### config.mk
export PLATFORM = ihp-sg13g2
export DESIGN_NAME = uart_tx
export DESIGN_NICKNAME = d
export VERILOG_FILES = /design/src/rtl/uart_tx.sv
export SDC_FILE = /design/constraint.sdc
export NUM_CORES = 1
export LEC_CHECK = 0
export BUFFER_PORTS_ARGS = -buffer_cell sg13g2_buf_4
export CORE_UTILIZATION = 60
export DETAILED_ROUTE_END_ITERATION = 7
export HOLD_SLACK_MARGIN = 0.03
export PLACE_DENSITY = 0.9
export SETUP_SLACK_MARGIN = 0.1
export SLEW_MARGIN = 20
export SYNTH_ARGS = -nofsm -noshare
export SYNTH_HDL_FRONTEND = slang
export SYNTH_SLANG_ARGS = --single-unit
### constraint.sdc
create_clock -name sys_clk -period 1.65 [get_ports sys_clk]
set_input_delay 0.165 -clock sys_clk [delete_from_list [all_inputs] [get_ports sys_clk]]
set_output_delay 0.165 -clock sys_clk [all_outputs]
set_load 0.01 [all_outputs]
### src/rtl/uart_tx.sv
// 8N1 UART transmitter: accepts a byte over valid/ready and shifts it out LSB first
// on a registered, glitch-free serial line that idles high.
module uart_tx #(
  parameter int CLK_FREQ  = 200_000_000,
  parameter int BAUD_RATE = 9600,
  parameter int D_WIDTH   = 8
) (
  input  logic               sys_clk,
  input  logic               sys_rst_n,
  input  logic [D_WIDTH-1:0] tx_data,
  input  logic               tx_valid,
  output logic               tx_ready,
  output logic               tx,
  output logic               tx_busy,
  output logic               tx_done
);

  localparam int BAUD_DIV = CLK_FREQ / BAUD_RATE;
  localparam int BW       = $clog2(D_WIDTH) + 1;

  localparam logic [14:0]   BAUD_LAST = 15'(BAUD_DIV - 1);
  localparam logic [14:0]   BAUD_ONE  = 15'd1;
  localparam logic [14:0]   BAUD_ZERO = 15'd0;
  localparam logic [BW-1:0] BIT_LAST  = BW'(D_WIDTH - 1);
  localparam logic [BW-1:0] BIT_ONE   = BW'(1);
  localparam logic [BW-1:0] BIT_ZERO  = BW'(0);

  typedef enum logic [1:0] {
    IDLE  = 2'd0,
    START = 2'd1,
    DATA  = 2'd2,
    STOP  = 2'd3
  } state_t;

  state_t             state_r;
  logic [14:0]        baud_cnt_r;
  logic [BW-1:0]      bit_cnt_r;
  logic [D_WIDTH-1:0] shift_r;

  // Frame sequencer: bit timing, shift register and all registered outputs.
  always_ff @(posedge sys_clk or negedge sys_rst_n) begin
    if (!sys_rst_n) begin
      state_r    <= IDLE;
      baud_cnt_r <= BAUD_ZERO;
      bit_cnt_r  <= BIT_ZERO;
      shift_r    <= '0;
      tx         <= 1'b1;
      tx_ready   <= 1'b1;
      tx_busy    <= 1'b0;
      tx_done    <= 1'b0;
    end else begin
      tx_done <= 1'b0;
      case (state_r)
        IDLE: begin
          baud_cnt_r <= BAUD_ZERO;
          if (tx_valid && tx_ready) begin
            shift_r  <= tx_data;
            state_r  <= START;
            tx       <= 1'b0;
            tx_ready <= 1'b0;
            tx_busy  <= 1'b1;
          end else begin
            tx <= 1'b1;
          end
        end
        START: begin
          if (baud_cnt_r == BAUD_LAST) begin
            baud_cnt_r <= BAUD_ZERO;
            bit_cnt_r  <= BIT_ZERO;
            state_r    <= DATA;
            tx         <= shift_r[0];
          end else begin
            baud_cnt_r <= baud_cnt_r + BAUD_ONE;
          end
        end
        DATA: begin
          if (baud_cnt_r == BAUD_LAST) begin
            baud_cnt_r <= BAUD_ZERO;
            if (bit_cnt_r == BIT_LAST) begin
              state_r <= STOP;
              tx      <= 1'b1;
            end else begin
              // Next wire bit is the one that becomes the LSB after this shift.
              shift_r   <= {1'b0, shift_r[D_WIDTH-1:1]};
              bit_cnt_r <= bit_cnt_r + BIT_ONE;
              tx        <= shift_r[1];
            end
          end else begin
            baud_cnt_r <= baud_cnt_r + BAUD_ONE;
          end
        end
        STOP: begin
          if (baud_cnt_r == BAUD_LAST) begin
            baud_cnt_r <= BAUD_ZERO;
            state_r    <= IDLE;
            tx_ready   <= 1'b1;
            tx_busy    <= 1'b0;
            tx_done    <= 1'b1;
          end else begin
            baud_cnt_r <= baud_cnt_r + BAUD_ONE;
          end
        end
        default: begin
          state_r    <= IDLE;
          baud_cnt_r <= BAUD_ZERO;
          bit_cnt_r  <= BIT_ZERO;
          tx         <= 1'b1;
          tx_ready   <= 1'b1;
          tx_busy    <= 1'b0;
        end
      endcase
    end
  end

endmodule
==> impl_results.md, run 1 <==
- Inserted Clock Buffers: 9
- Metal4 Use GR: 0.0877%
- Metal3 Use GR: 9.79%
- Crit path depth: 5
- Die width: 106 µm
- Synth warnings: 1
- # IOs: 15
- Cell Pwr Density: 435 nW/µm²
- Crit path DAT: 1460 ps
- Max-fanout violation count: 0
- Core footprint: 4800 µm²
- Routed wl Metal3: 2130 µm
- Max Cap Viol: 0
- Most frequent cell after synthesis: dfrbpq_1
- Peak VDD IR: 0.00279 V
- First-pass GRT wire length: 8250 µm
- RePlAce Congestion: 0.477
- Dpl cell area: 3260 µm²
- XOR/XNOR share of the synthesized area: 7.19%
- H-tree depth: 3
- Metal2 Resource Use GR: 18.5%
- Hpwl dp: 3740 µm
- # hold bufs at CTS: 0
- Worst Hold Class: in -> async
- Inst Count DP: 200
- Period minus WS final: 1370 ps
- CTS tree: built
- Type of origin of the critical path: flop
- Syn Area/Cell: 16.7 µm²
- Compound-Gate Fraction of Synth Area: 12.2%
- Vias in the first global route: 1384
- Relative slew slack: 84.9%
- Total track usage: 6.83%
- Worst slew pin tran: 377 ps
- Via count: 1393
- Syn Inst Count: 181
- Worst endpoint required time: 1730 ps
- First-pass DRT Iterations: 4
- Final setup fails: 0
- WL per Instance: 22.8 µm
- Slowest stage delay, CP: 270 ps
- Post-CTS Setup Bufs: 0
- Post-synth cell types: 27
- Status: completed
- Sequential cell area: 1620 µm²
- Largest net degree at the start of global routing: 9
- Buffers and inverters on the worst path: 0
- Synth area leader: dfrbpq_1
- # resized after CTS: 0
- RSZ-0062 raised after global routing: no
- Max FO, Critical Path: 8
- Share of the synthesized area in the top cell type: 53.4%
- Top FF cell, synth: dfrbpq_1
- CTS sink cnt: 33
- Mux contribution to synthesized area: 0%
- Full die area: 11200 µm²
- Port bufs: 14
- Seq/Total Area, Yosys: 53.4%
- ANT nets after route: 0
- Design Power: 1.49 mW
- Rows: 18
- Vias per inst: 6.45
- Initial Utilization: 63.0%
- Fin cells: 216
- Nets: 222
- Filler cells: 222
- Setup Skew: 4.57 ps
- Die Y: 106 µm
- Synthesized area: 3030 µm²
- Setup TNS: 0 ps
- Leak Pwr: 105 nW
- Synth top area cells: dfrbpq_1 (53%), nor2_1 (5.5%), xor2_1 (4.8%)
- Slowest CP cell: dfrbpq_1
- Final hold violation count: 0
- Largest family of logic cells by synthesized area: simple AND/OR/NAND/NOR gates
- Remaining DRCs: 0
- Post-route clock period utilization: 83.3%
- R2R cell count: 5
- CTS max path bufs: 2
- Design Area, Final: 3430 µm²
- P&R area growth vs syn: 13.2%
- Gr ovfl total: 0
- Clock Latency Late Sink: 220 ps
- Metal4 wire length: 171 µm
- Synth Net Count: 192
- Metal2 WL: 2620 µm
- Tapcells: 0
- Simple-gate portion of the synthesized area: 23.3%
- Multi-input logic area: 1290 µm²
- Clk slew on worst S/H paths: 40 ps
- Crit path max-delay family: simple AND/OR/NAND/NOR gates
- Cell chain of the critical path: nor2b_1, nand4_1, nor2_1, o21ai_1, a22oi_1
- Final WL: 4930 µm
- Busiest grt layer: Metal2
- Initial DRC count: 68
- ANT cells: 0
- Seq cells post-synth: 33
- Layout cell share with drive strength beyond 1: 12.5%
- Initial antenna violation count: 0
- Crit path capture type: flop
- Max Clk Rate: 0.728 GHz
- Top cells by count, synth: dfrbpq_1 (33), nor2_1 (23), inv_1 (16)
- CP Class: reg -> reg
- CTS root buffer: buf_4
- Slew Viols, Final: 0
[layout make-up]
| cell class | count | share of cell area [%] |
|---|---|---|
| Timing Repair Buffer | 22 | 7.62 |
| Multi-Input combinational cell | 129 | 37.7 |
| Sequential cell | 33 | 47.2 |
| Clock inverter | 7 | 1.11 |
| Inverter | 16 | 2.54 |
| Clock buffer | 9 | 3.81 |
[logic make-up after synthesis]
| family | Yosys count |
|---|---|
| AO/OA/AOI/OAI | 36 |
| XOR/XNOR | 15 |
| buffers and inverters | 19 |
| flip-flops | 33 |
| AND/OR/NAND/NOR | 78 |
[layout by cell type (no fill, tap or decap), drive strengths merged]
master and count:
nor3 3, buf 31, nand2 10, xnor2 5, nand3 12, and2 4
inv 23, and4 2, nand2b 9, a21o 2, a21oi 9, and3 1
a22oi 8, a221oi 3, nor2 24, dfrbpq 33, xor2 10, nand4 5
nor4 2, or4 2, nor2b 4, o21ai 14
[flip-flops by register name, summed over array words and instances, names as in the netlist]
register    cells
tx_busy         1
bit_cnt_r       4
baud_cnt_r     15
tx_ready        1
tx_done         1
shift_r         8
state_r         2
tx              1
[per-stage QoR]
stage | setup slack (ps) | hold slack (ps) | utilization, %
after CTS | 324 | 125 | 71.4
after global routing | 127 | 108 | 71.4
after floorplan | 559 | 262 | -
after detailed placement | 340 | 293 | 67.9
after global placement | 412 | 287 | 67.9
final | 275 | 133 | 71.4
[per-layer routing]
| metal | vias up | share of wire, % |
|---|---|---|
| Metal1 | 713 | - |
| Metal2 | 637 | 53 |
| Metal3 | 43 | 43 |
| Metal4 | 0 | 3.5 |
| Metal5 | - | 0 |
[path summary, 6_finish.rpt]
check                              startpoint          to  slack (ps)
min in group sys_clk               tx_data[7]  shift_r[7]         180
worst min-delay path                sys_rst_n    tx_ready         130
max in group asynchronous           sys_rst_n  shift_r[1]         940
worst max-delay path            baud_cnt_r[8]  shift_r[4]         280
worst min register to register     shift_r[0]  shift_r[0]         300
worst max register to register  baud_cnt_r[8]  shift_r[4]         280
[power by group]
group          total, mW  switching (mW)  internal [mW]
clock              0.403           0.191          0.212
combinational     0.0321          0.0157         0.0164
sequential          1.06               0           1.06
total               1.49           0.206           1.28
(Power assumes the default switching activity.)
==> inputs of run 2 (changes only) <==
Settings changed: CORE_UTILIZATION 60 to 58, PLACE_DENSITY 0.9 to 0.87.
Clock period 1.65 ns to 1.27 ns, I/O delays scaled along.
==> run 2 against run 1 <==
Compared with the run above:
- cell area up 5.7%
- sequential cell count unchanged
- sequential share of layout area down 2.2 points
- combinational power up 29%
- fmax up 19%
- via count up 6.0%
- total power up 30%
- largest cell class unchanged
- largest power group unchanged
- highest routed layer unchanged
==> impl_results.md, run 2 (same netlist as run 1, synthesis figures left out) <==
- Worst Hold Class: in -> async
- Vias per inst: 6.25
- Die width: 107 µm
- Crit path capture type: flop
- Post-route clock period utilization: 91.2%
- # hold bufs at CTS: 0
- Port bufs: 14
- Core footprint: 4870 µm²
- Die Y: 107 µm
- CP Class: reg -> reg
- Leak Pwr: 99.4 nW
- Status: completed
- Rows: 18
- Inserted Clock Buffers: 9
- First-pass DRT Iterations: 4
- Max Clk Rate: 0.863 GHz
- R2R cell count: 6
- RePlAce Congestion: 0.453
- Hpwl dp: 3800 µm
- ANT cells: 0
- Dpl cell area: 3310 µm²
- Max reg flops: 15
- Worst slew pin tran: 220 ps
- Vias in the first global route: 1383
- Commonest non-fill, non-tap cell in the layout: dfrbpq_1
- Gr ovfl total: 0
- Tapcells: 0
- Type of origin of the critical path: flop
- WL per Instance: 22.3 µm
- Relative slew slack: 91.2%
- Crit path DAT: 1250 ps
- CTS sink cnt: 33
- First-pass GRT wire length: 8390 µm
- Max Cap Viol: 0
- Final hold violation count: 0
- Cell Pwr Density: 536 nW/µm²
- Full die area: 11500 µm²
- Via count: 1476
- Max-fanout violation count: 0
- Remaining DRCs: 0
- Largest net degree at the start of global routing: 9
- Peak VDD IR: 0.00417 V
- Clk slew on worst S/H paths: 40 ps
- Clock Latency Late Sink: 220 ps
- Setup Skew: 3.13 ps
- CTS tree: built
- Design Area, Final: 3620 µm²
- Largest registers: baud_cnt_r (15), shift_r (8), bit_cnt_r (4)
- Initial DRC count: 85
- Worst endpoint required time: 1360 ps
- # IOs: 15
- Max FO, Critical Path: 7
- P&R area growth vs syn: 19.7%
- Total track usage: 6.79%
- ANT nets after route: 0
- H-tree depth: 3
- RSZ-0062 raised after global routing: yes
- Final setup fails: 0
- Initial antenna violation count: 0
- CTS root buffer: buf_4
- Most frequent cells in the layout: dfrbpq_1 (27), buf_4 (24), buf_1 (24)
- Period minus WS final: 1160 ps
- Largest reg by FF count: baud_cnt_r
- Initial Utilization: 62.2%
- Nets: 242
- CTS max path bufs: 2
- Setup TNS: 0 ps
- Slew Viols, Final: 0
- Filler cells: 208
- Final WL: 5260 µm
- Layout cell share with drive strength beyond 1: 17.8%
==> run 2: timing repair <==
action,in CTS,in global routing
pin swaps,5,13
hold endpoints to repair,0,0
setup endpoints to repair,11,20
setup buffers,6,7
gates resized for setup,3,9
==> run 2: layout make-up <==
class	count	area (µm²)	share of cell area, %
flip-flops and latches	33	1630	44.9
multi-input cells	129	1320	36.4
repair buffers	42	419	11.6
clock buffers	9	131	3.61
inverters	16	87.1	2.40
clock inverters	7	38.1	1.05
==> run 2: through the flow <==
stage | hold WS, ps | worst slack [ps] | util [%] | cells | total power, mW
3_5_place_dp | 292 | 29.9 | 68.0 | 207 | 1.43
6_report | 106 | 111 | 74.4 | 236 | 1.94
4_1_cts | 101 | 104 | 72.9 | 229 | 1.95
5_1_grt | 86.6 | 37.2 | 74.4 | 236 | 2.00
3_3_place_gp | 285 | 96.7 | 68.0 | 207 | 1.43
2_1_floorplan | 224 | 179 | - | 181 | 1.40
==> run 2: worst paths after layout <==
path	from	to	slack [ps]
worst max register to register	baud_cnt_r[3]	shift_r[0]	110
worst min register to register	shift_r[6]	shift_r[6]	300
min in group sys_clk	tx_data[7]	shift_r[7]	140
worst min-delay path	sys_rst_n	tx_busy	110
worst max-delay path	baud_cnt_r[3]	shift_r[0]	110
max in group asynchronous	sys_rst_n	shift_r[6]	880
==> run 2: layer usage <==
| layer | GRT usage [%] | wire [µm] |
|---|---|---|
| Metal2 | 18.7 | 2900 |
| Metal3 | 9.64 | 2100 |
| Metal4 | 0 | 252 |
| Metal5 | 0 | 0 |
==> run 2: critical path, cell delays in order (launching register included) <==
cell and delay, ps:
dfrbpq_2 200, nor4_2 170, and4_2 250, nand3_1 80
buf_2 130, o21ai_1 120, a22oi_1 80
==> run 2: power breakdown <==
| group | switching (mW) | internal, mW | total, mW |
|---|---|---|---|
| clock | 0.249 | 0.276 | 0.525 |
| combinational | 0.0201 | 0.0213 | 0.0414 |
| sequential | 0 | 1.37 | 1.37 |
| total | 0.269 | 1.67 | 1.94 |
==> inputs of run 3 (changes only) <==
--- a/config.mk
+++ b/config.mk
@@ -7,8 +7,8 @@
 export LEC_CHECK = 0
 export BUFFER_PORTS_ARGS = -buffer_cell sg13g2_buf_4
-export CORE_UTILIZATION = 58
+export CORE_UTILIZATION = 47
 export DETAILED_ROUTE_END_ITERATION = 7
 export HOLD_SLACK_MARGIN = 0.03
-export PLACE_DENSITY = 0.87
+export PLACE_DENSITY = 0.74
 export SETUP_SLACK_MARGIN = 0.1
 export SLEW_MARGIN = 20
==> constraint.sdc (replaced) <==
create_clock -name sys_clk -period 1.27 [get_ports sys_clk]
set_input_delay 0.127 -clock sys_clk [delete_from_list [all_inputs] [get_ports sys_clk]]
set_output_delay 0.127 -clock sys_clk [all_outputs]
set_load 0.1 [all_outputs]
==> run 3 against run 2 <==
Compared with the run above:
- first-iteration DRC count increased by 3.5%
- sequential power about the same
- worst hold slack improved by 11 ps
- clock-buffer cell count unchanged
- sequential share of layout area decreased by 0.61 points
- die area increased by 15%
- core utilization decreased by 14 points
- combinational power increased by 4%
- clock power increased by 4%
- cell count increased by 0.85%
- critical endpoint is now shift_r[2]
- largest cell class unchanged
==> impl_results.md, run 3 (same netlist as run 1, synthesis figures left out) <==
- Design Area, Final: 3660 µm²
- Inserted Clock Buffers: 9
- Status: completed
- Crit path max-delay family: simple AND/OR/NAND/NOR gates
- Tapcells: 0
- Remaining DRCs: 0
- Die Y: 115 µm
- Crit path from: baud_cnt_r[4]
- Post-route clock period utilization: 91.6%
- Fin cells: 238
- Cell chain of the critical path: nor4_2, nand4_1, buf_2, buf_1, nor2_1, o21ai_1, buf_4, a22oi_1
- # IOs: 15
- Max reg flops: 15
- Worst endpoint required time: 1360 ps
- Crit path depth: 8
- Initial DRC count: 88
- Largest registers: baud_cnt_r (15), shift_r (8), bit_cnt_r (4)
- Port bufs: 14
- Final WL: 5510 µm
- Max Cap Viol: 0
- Dpl cell area: 3320 µm²
- Crit path DAT: 1250 ps
- Vias per inst: 6.31
- Initial Utilization: 50.2%
- Via count: 1501
- RePlAce Congestion: 0.484
- CTS tree: built
- Nets: 244
- RSZ-0062 raised after global routing: yes
- Cell Pwr Density: 535 nW/µm²
- Die width: 115 µm
- Worst slew pin tran: 228 ps
- Clk slew on worst S/H paths: 40 ps
- WL per Instance: 23.1 µm
- Buffers and inverters on the worst path: 3
- Most frequent cells in the layout: dfrbpq_1 (29), buf_4 (25), buf_1 (25)
- Setup Skew: 5.28 ps
- Gr ovfl total: 0
- Clock Latency Late Sink: 220 ps
- Rows: 20
- Full die area: 13300 µm²
- Vias in the first global route: 1477
- First-pass GRT wire length: 8850 µm
- Max-fanout violation count: 0
- Hpwl dp: 3800 µm
- Type of origin of the critical path: flop
- Max FO, Critical Path: 7
- Slowest CP cell: dfrbpq_2
- Largest net degree at the start of global routing: 9
- Reg2reg setup slack: 110 ps
- Initial antenna violation count: 0
- Slowest stage delay, CP: 200 ps
- Period minus WS final: 1160 ps
- Hold Worst Slack: 117 ps
- CP Class: reg -> reg
- RR Startpoint: baud_cnt_r[4]
- CTS root buffer: buf_4
- ANT cells: 0
- Final setup fails: 0
- Worst Hold Class: in -> async
- Leak Pwr: 170 nW
- Crit path capture type: flop
- First-pass DRT Iterations: 4
- Filler cells: 305
- Commonest non-fill, non-tap cell in the layout: dfrbpq_1
- Relative slew slack: 90.9%
- RR Endpoint: shift_r[2]
- R2R cell count: 8
- Layout cell share with drive strength beyond 1: 19.7%
- Core footprint: 6020 µm²
- CTS sink cnt: 33
- Final hold violation count: 0
- H-tree depth: 3
- P&R area growth vs syn: 21.0%
- Peak VDD IR: 0.00265 V
- Total track usage: 5.84%
- ANT nets after route: 0
- CTS max path bufs: 2
- Inst Count DP: 208
- Critical Path End: shift_r[2]
- Slew Viols, Final: 0
- Largest reg by FF count: baud_cnt_r
- Max Clk Rate: 0.860 GHz
- # hold bufs at CTS: 0
[run 3: cell count changes in the layout (fill, tap and decap cells not counted), sizes merged]
| cell | change |
|---|---|
| buf | +2 |
[run 3: power breakdown]
part,switching (mW),internal (mW),total (mW)
Sequential,0,1.37,1.37
Combinational,0.0210,0.0218,0.0429
Clock,0.268,0.276,0.544
[run 3: per-layer routing]
metal	GRT usage, %	vias to the layer above	routed length (µm)
Metal1	-	759	-
Metal2	15.1	679	2880
Metal3	8.78	63	2250
Metal4	0.317	0	383
Metal5	0	-	0
[run 3: how the worst min path moves through the flow]
stage / start / end / slack [ps]
4_1_cts: sys_rst_n / tx / 110
3_5_place_dp: shift_r[0] / shift_r[0] / 290
2_1_floorplan: sys_rst_n / baud_cnt_r[0] / 220
5_1_grt: sys_rst_n / baud_cnt_r[5] / 100
3_3_place_gp: shift_r[3] / shift_r[3] / 290
6_report: sys_rst_n / tx / 120
[run 3: cell type report]
type | count | area [µm²] | area share (%)
clock buffers | 9 | 131 | 3.57
clock inverters | 7 | 38.1 | 1.04
inverters | 16 | 88.9 | 2.43
multi-input cells | 129 | 1340 | 36.6
flip-flops and latches | 33 | 1620 | 44.3
repair buffers | 44 | 441 | 12.0
[run 3: per-stage QoR]
| stage | power (mW) | util, % | setup TNS (ps) | setup WS [ps] |
|---|---|---|---|---|
| after floorplan | 1.40 | - | 0 | 179 |
| after global placement | 1.43 | 55.1 | 0 | 68.7 |
| after detailed placement | 1.43 | 55.1 | -175 | -31.5 |
| after CTS | 1.97 | 59.4 | 0 | 110 |
| after global routing | 2.01 | 60.8 | 0 | 26.6 |
| final | 1.96 | 60.8 | 0 | 107 |
[run 3: timing repair]
item,4_1_cts,5_1_grt
gates resized for setup,4,12
setup buffers,8,6
pin swaps,5,8
endpoints found under the setup margin,13,22
